$ cat config.mk
export PLATFORM = asap7
export DESIGN_NAME = spi_master_ctrl
export DESIGN_NICKNAME = d
export VERILOG_FILES = /design/src/rtl/spi_master_ctrl.sv
export SDC_FILE = /design/constraint.sdc
export NUM_CORES = 1
export LEC_CHECK = 0
export BUFFER_PORTS_ARGS = -buffer_cell BUFx2_ASAP7_75t_R
export CAP_MARGIN = 5
export CORE_ASPECT_RATIO = 1.5
export CORE_MARGIN = 0.75
export CORE_UTILIZATION = 62
export CORNER = BC
export DETAILED_ROUTE_END_ITERATION = 6
export PLACE_DENSITY = 0.84
export REMOVE_ABC_BUFFERS = 1
export SLEW_MARGIN = 10
export SYNTH_ARGS = -nofsm -noshare
export SYNTH_HDL_FRONTEND = slang
export SYNTH_SLANG_ARGS = --single-unit
$ cat constraint.sdc
# times in ps, capacitances in fF
create_clock -name clk -period 600 [get_ports clk]
set_clock_uncertainty 15 [all_clocks]
set_input_delay 30 -clock clk [delete_from_list [all_inputs] [get_ports clk]]
set_output_delay 30 -clock clk [all_outputs]
set_load 3 [all_outputs]
$ cat src/rtl/spi_master_ctrl.sv
// -----------------------------------------------------------------------------
// spi_master_ctrl
// Purpose : SPI master for the SPI slave / dual-port RAM subsystem. Takes one
//           10-bit command word {type[1:0], payload[7:0]}, frames it with SS_n,
//           shifts it MSB-first on MOSI (one bit per clk) and, for rd-data
//           commands (type 11), waits RD_LAT cycles and captures an 8-bit reply
//           from MISO which is returned on rd_data with a one-cycle rd_valid.
// Params  : RD_LAT  idle cycles between last command bit and first MISO sample
//                   (0..15, default 2)
// Macro   : SPI_MASTER_ABORT_EN - when defined adds the abort input; abort in
//           START/SHIFT/WAIT/RECV forces GAP on the next cycle.
// Ports   : clk        system clock, rising edge
//           rst        asynchronous active-high reset
//           cmd_valid  command word present
//           cmd_ready  command can be accepted (IDLE only)
//           cmd_data   {type[1:0], payload[7:0]}
//           SS_n       slave select, active-low
//           MOSI       serial data to slave
//           MISO       serial data from slave
//           rd_valid   one-cycle pulse, rd_data valid
//           rd_data    byte received in a rd-data frame
//           busy       high whenever not IDLE
//           abort      (SPI_MASTER_ABORT_EN only) terminate current frame
// All outputs are registered from the next-state decode so they line up with
// the state they describe.
// -----------------------------------------------------------------------------
module spi_master_ctrl #(
  parameter int RD_LAT = 2
) (
  input  logic       clk,
  input  logic       rst,
  input  logic       cmd_valid,
  output logic       cmd_ready,
  input  logic [9:0] cmd_data,
  output logic       SS_n,
  output logic       MOSI,
  input  logic       MISO,
  output logic       rd_valid,
  output logic [7:0] rd_data,
  output logic       busy
`ifdef SPI_MASTER_ABORT_EN
  ,
  input  logic       abort
`endif
);

  localparam logic [3:0] LAT    = 4'(RD_LAT);
  localparam logic [3:0] LAT_M1 = 4'(RD_LAT - 1);

  typedef enum logic [2:0] {
    S_IDLE  = 3'd0,
    S_START = 3'd1,
    S_SHIFT = 3'd2,
    S_WAIT  = 3'd3,
    S_RECV  = 3'd4,
    S_GAP   = 3'd5
  } state_t;

  state_t     r_state;
  state_t     w_next;
  logic [3:0] r_cnt;
  logic [3:0] w_cnt_nxt;
  logic [9:0] r_sh;
  logic [1:0] r_type;
  logic [7:0] r_rx;
  logic       w_abort;
  logic       w_hs;
  logic       w_rd_done;
  logic       w_ss_low;

`ifdef SPI_MASTER_ABORT_EN
  assign w_abort = abort;
`else
  assign w_abort = 1'b0;
`endif

  // cmd_ready is registered as (state == IDLE), so this matches the port.
  assign w_hs = (r_state == S_IDLE) && cmd_valid;

  // Next-state decode; w_rd_done marks a rd-data frame that finished normally.
  always_comb begin
    w_next    = r_state;
    w_rd_done = 1'b0;
    case (r_state)
      S_IDLE: begin
        if (cmd_valid) w_next = S_START;
        else           w_next = S_IDLE;
      end
      S_START: begin
        if (w_abort) w_next = S_GAP;
        else         w_next = S_SHIFT;
      end
      S_SHIFT: begin
        if (w_abort) begin
          w_next = S_GAP;
        end else if (r_cnt == 4'd9) begin
          if (r_type == 2'b11) begin
            if (LAT != 4'd0) w_next = S_WAIT;
            else             w_next = S_RECV;
          end else begin
            w_next = S_GAP;
          end
        end else begin
          w_next = S_SHIFT;
        end
      end
      S_WAIT: begin
        if (w_abort)              w_next = S_GAP;
        else if (r_cnt == LAT_M1) w_next = S_RECV;
        else                      w_next = S_WAIT;
      end
      S_RECV: begin
        if (w_abort) begin
          w_next = S_GAP;
        end else if (r_cnt == 4'd7) begin
          w_next    = S_GAP;
          w_rd_done = 1'b1;
        end else begin
          w_next = S_RECV;
        end
      end
      S_GAP:   w_next = S_IDLE;
      default: w_next = S_IDLE;
    endcase
  end

  // Per-state cycle counter restarts on every state change.
  always_comb begin
    if (w_next != r_state) w_cnt_nxt = 4'd0;
    else                   w_cnt_nxt = r_cnt + 4'd1;
  end

  assign w_ss_low = (w_next == S_START) || (w_next == S_SHIFT) ||
                    (w_next == S_WAIT)  || (w_next == S_RECV);

  // State register and cycle counter.
  always_ff @(posedge clk or posedge rst) begin
    if (rst) begin
      r_state <= S_IDLE;
      r_cnt   <= 4'd0;
    end else begin
      r_state <= w_next;
      r_cnt   <= w_cnt_nxt;
    end
  end

  // Command shift register: loaded on handshake, shifted as each bit goes out.
  always_ff @(posedge clk or posedge rst) begin
    if (rst) begin
      r_sh   <= 10'd0;
      r_type <= 2'b00;
      MOSI   <= 1'b0;
    end else begin
      if (w_hs) begin
        r_sh   <= cmd_data;
        r_type <= cmd_data[9:8];
      end else if (w_next == S_SHIFT) begin
        r_sh <= {r_sh[8:0], 1'b0};
      end else begin
        r_sh <= r_sh;
      end
      // MOSI for the coming cycle is the current MSB while shifting, else 0.
      MOSI <= (w_next == S_SHIFT) ? r_sh[9] : 1'b0;
    end
  end

  // Receive path: MISO shifted in only during RECV; rd_data updated only on
  // a completed rd-data frame so an aborted frame leaves it untouched.
  always_ff @(posedge clk or posedge rst) begin
    if (rst) begin
      r_rx     <= 8'h00;
      rd_data  <= 8'h00;
      rd_valid <= 1'b0;
    end else begin
      if (r_state == S_RECV) r_rx <= {r_rx[6:0], MISO};
      else                   r_rx <= r_rx;
      if (w_rd_done) rd_data <= {r_rx[6:0], MISO};
      else           rd_data <= rd_data;
      rd_valid <= w_rd_done;
    end
  end

  // Framing/status outputs registered from the next state.
  always_ff @(posedge clk or posedge rst) begin
    if (rst) begin
      SS_n      <= 1'b1;
      cmd_ready <= 1'b1;
      busy      <= 1'b0;
    end else begin
      SS_n      <= ~w_ss_low;
      cmd_ready <= (w_next == S_IDLE);
      busy      <= (w_next != S_IDLE);
    end
  end

endmodule
[Word-level counts from Yosys, hierarchy flattened]
Cells that the tools add are included.
Widths: inputs -> output; s select.
Word-level totals
  bits in registers: 39
  input bits: 14
  output and inout port bits: 13
  word-level logic and storage cells: 46
Operators by class
  $add $sub $neg: 1
  equal/unequal tests: 13
  multiplexer cells: 12
  bitwise operators: 1
  reduce and logical (&&, ||, !) cells: 8
Operator list (number)
  $mux 10: 2
  $pmux 3 s5: 1
  $eq 3x2->1 const B: 4
  $mux 3: 3
  $eq 3x1->1 const B: 2
  $eq 3x3->1 const B: 2
  $logic_not 3->1: 2
  $mux 1: 5
  $add 4x1->4 const B: 1
  $eq 4x1->1 const B: 1
  $eq 4x3->1 const B: 1
  $eq 4x4->1 const B: 1
  $mux 4: 1
  $logic_or 1x1->1: 3
  $ne 3x3->1: 1
  $reduce_bool 3->1: 1
  $eq 2x2->1 const B: 1
  $reduce_bool 2->1: 1
  $logic_and 1x1->1: 1
  $not 1->1: 1

[Longest topological paths before layout]
Gate-level depths: netlist (run 1).
  depth after elaboration: 9
  depth in mapped cells: 7
  gate-level depth less buffers: 6

[Worst setup path after synthesis (run 1)]
OpenSTA, ideal clock, no wires.
  path kind: register to register
  from: reg r_cnt[1]
  to: reg rd_data[0]
  arrival time: 183.5 ps
  data required time: 570.3 ps
  slack: 386.8 ps
  stages on the path, launching flop included: 6
  buffers on the path: 1
  period minus slack after synthesis: 213.2 ps
  cells stage by stage: DFFASRHQNx1 > OR3x1 > OR4x1 > INVx2 > BUFx2 > OA21x2
Between the ends
  longest elaborated chain between the ends: 3
RTL lines
  from (decl): line 61  | logic [3:0] r_cnt;
  from (signal assigned): line 143  | r_cnt <= w_cnt_nxt;
  $eq 4x3->1: line 115  | end else if (r_cnt == 4'd7) begin
  $mux 1: line 115
  $mux 1: line 84  | case (r_state)
  via w_rd_done: line 68  | logic w_rd_done;
  to (signal assigned): line 177  | if (w_rd_done) rd_data <= {r_rx[6:0], MISO};
  to (signal assigned): line 178  | else rd_data <= rd_data;
  to (decl): line 39  | output logic [7:0] rd_data,
The timed path passes the listed nets, and every way through them passes these cells.
A chain may end at the register's enable or synchronous reset.

[Worst setup path after layout (run 1)]
  from: reg r_state[2]
  to: reg r_sh[1]
Between the ends
  longest elaborated chain between the ends: 4
  elaborated cells on any way between the ends: 10
  classes of those cells: eq/ne (5); mux (2); reduce/logical (3)
RTL lines
  from (decl): line 59  | state_t r_state;
  from (signal assigned): line 142  | r_state <= w_next;
  $eq 3x3->1 (tied with other cells): line 84
  $pmux 3 s5: line 84
  $eq 3x2->1: line 157  | end else if (w_next == S_SHIFT) begin
  $reduce_bool 2->1 (no source line)
  to (signal assigned): line 155  | r_sh <= cmd_data;
  to (signal assigned): line 158  | r_sh <= {r_sh[8:0], 1'b0};
  to (signal assigned): line 160  | r_sh <= r_sh;
  to (decl): line 63  | logic [9:0] r_sh;
Several ways; a longest one is shown, not always the timed one.

==> impl_metrics.py, run 1 <==
metrics = {
    "yosys": {
        "yosys_warnings": 1,
        "synth-seq-area-share_pct": 51.4,
        "yosys_most_used_dff": "DFFASRHQNx1",
        "postSynthAreaPerCell_um2": 0.157,
        "synth_area_um2": 28.8,
        "ys_async_sr_fraction_pct": 100,
        "synth.ff_latch_count": 39,
        "yosysUniqueCellTypes": 38,
        "synth_cells": 183,
    },
    "setup_path": {
        "crit_path_end_kind": "flop",
        "cp.arrival_ps": 263,
        "start_kind": "flop",
        "cp_data_required_time_ps": 612,
        "cp_max_fo": 19,
        "critical_path_class": "reg2reg",
    },
    "timing": {
        "setup_viol": 0,
        "slew_headroom_pct": 25.0,
        "timing_worst_slew_pin_value_ps": 240,
        "fin_hold_ws_ps": 2.60,
        "min_period_ps": 251,
        "max_freq_mhz": 3980,
        "tns_ps": 0,
        "period_share_pct": 41.9,
        "rsz0062_at_grt": "no",
        "hold_viol_final": 0,
        "drv_slew": 0,
    },
    "floorplanning": {
        "die-area_um2": 69.5,
        "start_util_pct": 64.5,
        "die_w_um": 7.06,
        "row_count": 30,
        "die_h_um": 9.85,
        "core_area_um2": 44.6,
        "pin_count": 27,
    },
    "cts": {
        "cts_buffers": 5,
        "clkTransAtPathRegs_ps": 26,
        "postCtsSetupBuffers": 0,
        "insertion_delay_ps": 39,
        "cts_tree": "done",
        "root_buffer": "BUFx2",
        "clock-sinks": 39,
        "clk_path_buf_depth": 2,
        "htree_levels": 2,
    },
    "placed_design": {
        "post-dp-hpwl_um": 338,
        "dp_cells": 301,
        "placed_cell_area_um2": 33.5,
        "place.gp.congestion": 0.498,
        "port_buffers": 26,
    },
    "grt": {
        "top_usage_layer": "M3",
        "grt_pass1_vias": 1863,
        "grt_max_degree": 40,
        "grt_overflow": 0,
        "grt_pass1_wl_um": 807,
        "grt_use_m4_pct": 2.72,
        "grt.total_usage_pct": 8.94,
        "gr-usage-m3_pct": 19.5,
        "m2_usage_pct": 18.6,
    },
    "detailed_routing": {
        "avgViaCountPerCell": 6.02,
        "wl_um": 460,
        "vias": 1939,
        "routedWlPerCell_um": 1.43,
        "ant_nets": 0,
        "drc": 0,
        "dr.pass1.iters": 3,
        "drtIter0Drc": 59,
    },
    "power": {
        "leakage_nw": 16.6,
        "power.density_nw_per_um2": 13000,
        "peakVddDrop_v": 0.00464,
    },
    "job": {
        "maxCapViolations": 0,
    },
    "run_status": {
        "status": "finished, final reports clean",
    },
    "layout": {
        "drive_gt1_share_pct": 36.6,
        "areaGrowthSynthToFinish_pct": 22.8,
        "nets": 275,
        "final_cells": 322,
        "num_antenna_cells": 0,
        "final_area_um2": 35.3,
    },
    "worst_hold_path": {
        "hold_path.class": "in2reg",
    },
}
==> cell usage after synthesis, types with 2 or more instances <==
| library cell | number | share of area [%] |
|---|---|---|
| OR5x1 | 2 | 0.81 |
| OA221x2 | 6 | 4.9 |
| AO221x1 | 2 | 1.0 |
| INVx3 | 2 | 0.51 |
| OA21x2 | 13 | 4.6 |
| INVx1 | 24 | 3.6 |
| OR2x2 | 4 | 1.2 |
| DFFASRHQNx1 | 39 | 51 |
| AND2x2 | 6 | 1.8 |
| AND3x2 | 3 | 1.1 |
| NAND2x1 | 20 | 6.1 |
| AND3x1 | 10 | 3.0 |
| OA211x2 | 2 | 0.81 |
| NOR2x1 | 3 | 0.91 |
| AO31x2 | 2 | 1.6 |
| INVx2 | 3 | 0.61 |
| BUFx2 | 3 | 0.76 |
| OR3x1 | 3 | 0.91 |
| AND4x2 | 2 | 0.81 |
| BUFx4f | 2 | 0.81 |
| AOI21x1 | 7 | 2.8 |
| OR4x2 | 2 | 0.81 |
| OR4x1 | 8 | 2.8 |
==> cell usage in the layout (no fill, tap or decap), types with 2 or more instances in the layout <==
cell type and n:
AND2x2 6, OR4x2 2, OR2x2 4, TIEHIx1 39, NOR2x1 3, INVx1 24, OR4x1 8, NAND2x1 20
INVx3 3, AO31x2 2, AND4x2 2, OA21x2 13, AOI21x1 7, OA211x2 2, AO221x1 2, DFFASRHQNx1 39
OA221x2 6, OR3x1 3, AND3x2 3, INVx2 3, AND3x1 10, BUFx2 44, OR5x1 2
==> per-stage QoR <==
| step | setup WS, ps | total power [W] | util, % |
|---|---|---|---|
| CTS | 351 | 0.000458 | 78.9 |
| global placement | 358 | 0.000391 | 75.2 |
| finish | 349 | 0.000459 | 79.2 |
| global route | 342 | 0.000473 | 79.2 |
| detailed placement | 355 | 0.000394 | 75.2 |
| floorplan | 370 | 0.000367 | - |
==> final timing paths <==
check                                     start                  end  slack, ps  cells past startpoint
min in group asynchronous                   rst  r_sh[1]$_DFFE_PP0P_         33                      2
max in group asynchronous                   rst  cmd_ready$_DFF_PP1_        461                      2
setup reg to reg           r_state[2]$_DFF_PP0_  r_sh[1]$_DFFE_PP0P_        349                      5
hold reg to reg             r_sh[9]$_DFFE_PP0P_       MOSI$_DFF_PP0_         25                      1
setup / recovery           r_state[2]$_DFF_PP0_  r_sh[1]$_DFFE_PP0P_        349                      5
hold / removal                      cmd_data[5]  r_sh[5]$_DFFE_PP0P_          3                      3
==> what timing repair did <==
item | 4_1_cts | 5_1_grt
gates resized for setup | 0 | 0
hold endpoints to repair | 11 | 2
hold buffers | 11 | 2
==> state kept, by name, indices dropped and copies added (netlist names) <==
name and count:
MOSI 1, SS_n 1, busy 1, cmd_ready 1, r_cnt 4, r_rx 7
r_sh 10, r_state 3, r_type 2, rd_data 8, rd_valid 1
==> report_power, final <==
part	switching (W)	internal, W	total, W
clock	0.0000318	0.0000309	0.0000627
sequential	0.0000332	0.000141	0.000174
combinational	0.000114	0.000107	0.000222
total	0.000180	0.000279	0.000459
==> metal layers <==
layer  vias up  wire [um]
M1         743          -
M2        1071        149
M3         108        260
M4          17         36
M5           0         13
M6           0          0
M7           -          0
==> cell type report <==
cell class | count | area [um^2]
repair buffers | 39 | 2.84
fillers | 219 | 9.27
inverters | 30 | 1.47
tie cells | 39 | 1.71
well taps | 60 | 1.75
clock inverters | 1 | 0.0729
clock buffers | 7 | 0.773
flip-flops and latches | 39 | 14.8
multi-input cells | 107 | 11.9
==> cell families after synthesis <==
kind of cell              after synthesis  synth area share, %
xor gates and xnor gates                3                 1.72
other                                   1                0.152
DFF                                    39                 51.4
buffers and inverters                  36                 6.99
AOI/OAI and AO/OA                      38                 18.3
and+or+nand+nor                        66                 21.4
==> worst max-delay path: stages (launching register included) <==
cell,delay [ps]
DFFASRHQNx1,65
INVx3,18
OR3x1,68
NAND2x1,29
AO31x2,24
OA221x2,16
Note: power is estimated with default switching activity, not from simulation.
==> run 2, diff against run 1 <==
--- a/config.mk
+++ b/config.mk
@@ -9,10 +9,10 @@
 export CAP_MARGIN = 5
 export CORE_ASPECT_RATIO = 1.5
 export CORE_MARGIN = 0.75
-export CORE_UTILIZATION = 62
+export CORE_UTILIZATION = 52
 export CORNER = BC
 export DETAILED_ROUTE_END_ITERATION = 6
-export PLACE_DENSITY = 0.84
+export PLACE_DENSITY = 0.75
 export REMOVE_ABC_BUFFERS = 1
 export SLEW_MARGIN = 10
 export SYNTH_ARGS = -nofsm -noshare
==> constraint.sdc (replaced) <==
# times in ps, capacitances in fF
create_clock -name clk -period 200 [get_ports clk]
set_clock_uncertainty 15 [all_clocks]
set_input_delay 10 -clock clk [delete_from_list [all_inputs] [get_ports clk]]
set_output_delay 10 -clock clk [all_outputs]
set_load 3 [all_outputs]
==> run 2 against run 1 <==
Compared with the run above:
- the flow now finishes with violations (setup timing)
- non-clock buffer count rose by 65
- maximum frequency rose by 19%
- clock power rose to 2.8 times the previous value
- routed wire length up 20%
- largest cell class unchanged
==> impl_metrics.py, run 2 (same netlist as run 1, synthesis figures left out) <==
metrics = {
    "layout": {
        "areaGrowthSynthToFinish_pct": 43.8,
        "top_register": "r_sh",
        "nFillCells": 277,
        "largest_reg_flops": 10,
        "drive_gt1_share_pct": 50.2,
        "multiInputGateArea_um2": 12.1,
        "utilization_pct": 76.8,
        "final_common_cell": "BUFx2",
        "regArea_um2": 14.8,
        "top_regs": "r_sh x10, rd_data x8, r_rx x7",
        "num_antenna_cells": 0,
        "nets": 340,
        "mostFrequentLayoutCells": "BUFx2 (68), DFFASRHQNx1 (39), TIEHIx1 (39)",
    },
    "power": {
        "leakage_nw": 22.4,
        "power.density_nw_per_um2": 38700,
        "peakVddDrop_v": 0.00826,
    },
    "timing": {
        "max_freq_mhz": 4740,
        "slew_headroom_pct": 72.1,
        "drv_slew": 0,
        "setup_viol": 26,
        "rsz0062_at_grt": "yes",
        "timing_worst_slew_pin_value_ps": 89.4,
        "timing.final.ws_setup_ps": -11.2,
        "min_period_ps": 211,
        "period_share_pct": 106,
        "hold_viol_final": 0,
    },
    "cts": {
        "clk_path_buf_depth": 2,
        "htree_levels": 2,
        "cts_tree": "done",
        "clkTransAtPathRegs_ps": 28,
        "root_buffer": "BUFx2",
        "cts_buffers": 5,
        "clock-sinks": 39,
        "insertion_delay_ps": 40,
    },
    "placed_design": {
        "port_buffers": 26,
        "post-dp-hpwl_um": 374,
        "place_ws_ps": -9.45,
        "place.gp.congestion": 0.496,
    },
    "grt": {
        "grt_max_degree": 40,
        "grt_pass1_vias": 2230,
        "grt_overflow": 0,
        "grt.total_usage_pct": 9.26,
        "grt_pass1_wl_um": 943,
    },
    "detailed_routing": {
        "routedWlPerCell_um": 1.40,
        "wl_um": 550,
        "avgViaCountPerCell": 5.57,
        "vias": 2188,
        "ant_nets": 0,
        "dr.pass1.iters": 2,
        "drtIter0Drc": 57,
        "drc": 0,
    },
    "job": {
        "maxCapViolations": 0,
    },
    "setup_path": {
        "crit_buf_inv": 0,
        "slowest_stage": "DFFASRHQNx1",
        "cp.arrival_ps": 224,
        "r2r_end": "r_sh[5]$_DFFE_PP0P_",
        "worstPathCellList": "OR3x1 > OR4x1 > OAI21x1 > OR4x2 > AO221x1",
        "crit_path_end_kind": "flop",
        "critPathMaxStageDelay_ps": 57,
        "cp_data_required_time_ps": 213,
        "critical_path_class": "reg2reg",
        "r2r_slack_ps": -11,
        "worstReg2RegStart": "r_cnt[1]$_DFF_PP0_",
        "cp_top_family": "simple AND/OR/NAND/NOR gates",
        "r2r_cells": 5,
        "start_kind": "flop",
        "cp_max_fo": 8,
    },
    "run_status": {
        "violations": "setup timing",
        "status": "finished with violations",
    },
    "worst_hold_path": {
        "hold_path.class": "in2async",
    },
    "floorplanning": {
        "core_area_um2": 53.9,
        "row_count": 33,
        "start_util_pct": 53.4,
        "die_w_um": 7.57,
        "die_h_um": 10.6,
        "pin_count": 27,
        "die-area_um2": 80.4,
    },
}
-- run 2: cell count changes in the layout (fill, tap and decap cells not counted), moves of 2 or more --
cell,delta
BUFx2,+24
BUFx3,+34
BUFx6f,+6
INVx3,+2
-- run 2: power breakdown --
group          leakage (nW)  switching, W  internal [W]  total (W)
combinational          17.5      0.000416      0.000500   0.000916
clock                 0.576      0.000103     0.0000750   0.000178
sequential             4.36     0.0000831      0.000422   0.000505
total                  22.4      0.000602      0.000997    0.00160
-- run 2: area by class of cell --
class                           instances  area share, %
Clock inverter                          2          0.423
Timing Repair Buffer                  104           20.7
Sequential cell                        39           35.7
Multi-Input combinational cell        107           29.3
Inverter                               30           3.66
Tie cell                               39           4.12
Clock buffer                            6           1.44
Tap cell                               66           4.65
-- run 2: timing repair --
action | CTS | global route
endpoints found under the hold margin | 54 | 0
cloned | 1 | 0
setup buffers | 7 | 3
hold buffers | 37 | 0
endpoints found under the setup margin | 27 | 27
gates resized for setup | 4 | 5
pin swaps | 12 | 13
-- run 2: how the worst max path moves through the flow --
stage / slack (ps) / cells after the start / startpoint / to
2_1_floorplan: -30 / 5 / r_state[2]$_DFF_PP0_ / r_sh[1]$_DFFE_PP0P_
3_3_place_gp: -6 / 5 / r_cnt[1]$_DFF_PP0_ / r_sh[5]$_DFFE_PP0P_
5_1_grt: -16 / 5 / r_cnt[1]$_DFF_PP0_ / r_sh[5]$_DFFE_PP0P_
3_5_place_dp: -9 / 5 / r_cnt[0]$_DFF_PP0_ / r_sh[9]$_DFFE_PP0P_
6_report: -11 / 5 / r_cnt[1]$_DFF_PP0_ / r_sh[5]$_DFFE_PP0P_
4_1_cts: -9 / 5 / r_cnt[0]$_DFF_PP0_ / r_sh[1]$_DFFE_PP0P_
-- run 2: worst register-to-register path: stages (launching register included) --
cell         delay, ps
DFFASRHQNx1         57
OR3x1               29
OR4x1               35
OAI21x1             18
OR4x2               26
AO221x1             19
-- run 2: per-stage QoR --
stage / setup TNS [ps] / hold WS [ps] / area, um^2 / total power [W] / instances
after global routing: -290 / 1.71 / 41.4 / 0.00165 / 393
after detailed placement: -128 / 10.7 / 36.6 / 0.00132 / 337
after global placement: -64.0 / 10.3 / 36.6 / 0.00132 / 337
after CTS: -101 / 2.06 / 41.0 / 0.00157 / 390
final: -175 / 2.69 / 41.4 / 0.00160 / 393
after floorplan: -305 / -1.27 / 29.9 / 0.00110 / 215
-- run 2: layer usage --
| metal | track usage [%] | part of all wire, % | wire, um | vias up |
|---|---|---|---|---|
| M7 | 0 | 0 | 0 | - |
| M3 | 22.1 | 60 | 328 | 94 |
| M1 | - | - | - | 872 |
| M6 | 0 | 0 | 0 | 0 |
| M2 | 17.1 | 31 | 173 | 1201 |
| M5 | 3.25 | 3.1 | 17 | 0 |
| M4 | 2.23 | 5.6 | 31 | 21 |
==> run 3, diff against run 2 <==
--- a/config.mk
+++ b/config.mk
@@ -12,7 +12,7 @@
 export CORE_UTILIZATION = 52
 export CORNER = BC
 export DETAILED_ROUTE_END_ITERATION = 6
-export PLACE_DENSITY = 0.75
+export PLACE_DENSITY = 0.88
 export REMOVE_ABC_BUFFERS = 1
 export SLEW_MARGIN = 10
 export SYNTH_ARGS = -nofsm -noshare
==> run 3 against run 2 <==
Compared with the run above:
- the run still ends with setup timing unresolved
- non-clock buffer count down 8
- first-iteration DRC count down 51%
- flip-flop and latch count unchanged
- register-to-register slack worse by 8 ps
- worst setup slack worse by 8.1 ps
- cell count down 1.8%
- core utilization down 1.3 points
- maximum frequency down 3.7%
- sequential share of layout area up 0.61 points
- design area down 1.7%
- hold slack worse by 0.12 ps
- die area unchanged
==> impl_metrics.py, run 3 (same netlist as run 1, synthesis figures left out) <==
metrics = {
    "run_status": {
        "status": "finished with violations",
        "violations": "setup timing",
    },
    "detailed_routing": {
        "drtIter0Drc": 28,
        "routed-wl-m3_um": 354,
        "highest_layer": "M5",
        "route.m4.wl_um": 51,
        "routedWlPerCell_um": 1.60,
        "dr.pass1.iters": 2,
        "wl_m2_um": 186,
        "avgViaCountPerCell": 6.03,
        "vias": 2329,
        "drc": 0,
        "wl_um": 617,
        "ant_nets": 0,
    },
    "timing": {
        "setup_viol": 26,
        "hold_viol_final": 0,
        "timing_worst_slew_pin_value_ps": 91.2,
        "fin_hold_ws_ps": 2.57,
        "rsz0062_at_grt": "yes",
        "timing.final.ws_setup_ps": -19.3,
        "drv_slew": 0,
        "period_share_pct": 110,
        "slew_headroom_pct": 71.5,
        "min_period_ps": 219,
        "max_freq_mhz": 4560,
    },
    "grt": {
        "grt_pass1_vias": 2285,
        "grt_overflow": 0,
        "grt.total_usage_pct": 9.94,
        "grt_pass1_wl_um": 1010,
        "grt_max_degree": 40,
    },
    "layout": {
        "largest_reg_flops": 10,
        "final_common_cell": "BUFx2",
        "areaGrowthSynthToFinish_pct": 41.3,
        "num_antenna_cells": 0,
        "utilization_pct": 75.5,
        "mostFrequentLayoutCells": "BUFx2 (66), DFFASRHQNx1 (39), TIEHIx1 (39)",
        "nFillCells": 235,
        "top_regs": "r_sh x10, rd_data x8, r_rx x7",
        "nets": 333,
        "drive_gt1_share_pct": 48.4,
        "top_register": "r_sh",
    },
    "placed_design": {
        "port_buffers": 26,
        "place.gp.congestion": 0.499,
        "post-dp-hpwl_um": 369,
    },
    "power": {
        "peakVddDrop_v": 0.00800,
        "power.density_nw_per_um2": 39100,
        "leakage_nw": 21.7,
    },
    "cts": {
        "htree_levels": 2,
        "clock-sinks": 39,
        "clk_path_buf_depth": 2,
        "cts_buffers": 5,
        "cts_tree": "done",
        "clkTransAtPathRegs_ps": 26,
        "root_buffer": "BUFx2",
        "insertion_delay_ps": 40,
    },
    "floorplanning": {
        "pin_count": 27,
        "die-area_um2": 80.4,
        "row_count": 33,
        "die_h_um": 10.6,
        "die_w_um": 7.57,
        "core_area_um2": 53.9,
        "start_util_pct": 53.4,
    },
    "setup_path": {
        "cp.arrival_ps": 231,
        "startpoint": "r_cnt[0]$_DFF_PP0_",
        "worstReg2RegStart": "r_cnt[0]$_DFF_PP0_",
        "crit_path_end_kind": "flop",
        "critical_path_class": "reg2reg",
        "cp_max_fo": 8,
        "start_kind": "flop",
        "cp_data_required_time_ps": 212,
    },
    "job": {
        "maxCapViolations": 0,
    },
    "worst_hold_path": {
        "hold_path.class": "in2async",
    },
}
-- run 3: cell types whose count changed in the layout (fill, tap and decap cells not counted), sizes merged --
cell,delta
BUF,-7
-- run 3: where the power goes --
group | switching, W | internal (W) | total (W)
clock | 0.0000988 | 0.0000928 | 0.000192
combinational | 0.000420 | 0.000466 | 0.000886
sequential | 0.0000901 | 0.000422 | 0.000512
total | 0.000609 | 0.000980 | 0.00159
-- run 3: what timing repair did --
action / in CTS / in global routing
endpoints found under the setup margin: 26 / 29
setup buffers: 4 / 4
gates cloned: 1 / 0
hold endpoints to repair: 53 / 0
gates resized for setup: 5 / 1
hold buffers: 35 / 0
pin swaps: 10 / 9
-- run 3: final cells by class --
type | instances | area, um^2 | share of cell area, %
flip-flops and latches | 39 | 14.8 | 36.3
multi-input cells | 107 | 12.0 | 29.6
repair buffers | 96 | 7.74 | 19.0
well taps | 66 | 1.92 | 4.73
tie cells | 39 | 1.71 | 4.19
inverters | 30 | 1.55 | 3.80
clock buffers | 7 | 0.773 | 1.90
repair inverters | 1 | 0.0875 | 0.215
clock inverters | 1 | 0.0729 | 0.179
-- run 3: worst paths after layout --
path | to | slack [ps] | depth (start not counted)
min | MOSI$_DFF_PP0_ | 3 | 5
min reg2reg | r_rx[6]$_DFFE_PP0P_ | 26 | 1
max reg2reg | r_sh[5]$_DFFE_PP0P_ | -19 | 5
max in group asynchronous | SS_n$_DFF_PP1_ | 122 | 5
min in group clk | r_sh[0]$_DFFE_PP0P_ | 3 | 5
max | r_sh[5]$_DFFE_PP0P_ | -19 | 5
-- run 3: critical path, cell delays in order, from the launching register on --
cell	delay, ps
DFFASRHQNx1	62
OR3x1	30
OR4x1	32
OAI21x1	18
OR4x2	27
AO221x1	19
-- run 3: through the flow --
step	setup TNS [ps]	cells	setup slack, ps	cell area [um^2]	power, W
2_1_floorplan	-305	215	-29.8	29.9	0.00110
3_3_place_gp	-211	334	-13.0	36.3	0.00129
3_5_place_dp	-279	334	-18.2	36.3	0.00130
4_1_cts	-195	382	-14.0	40.3	0.00154
5_1_grt	-352	386	-22.6	40.7	0.00163
6_report	-281	386	-19.3	40.7	0.00159
-- run 3: layer usage --
layer	up-vias	global-route usage [%]
M7	-	0
M6	0	0
M5	0	4.06
M4	37	2.59
M3	166	23.7
M2	1269	17.8
M1	857	-
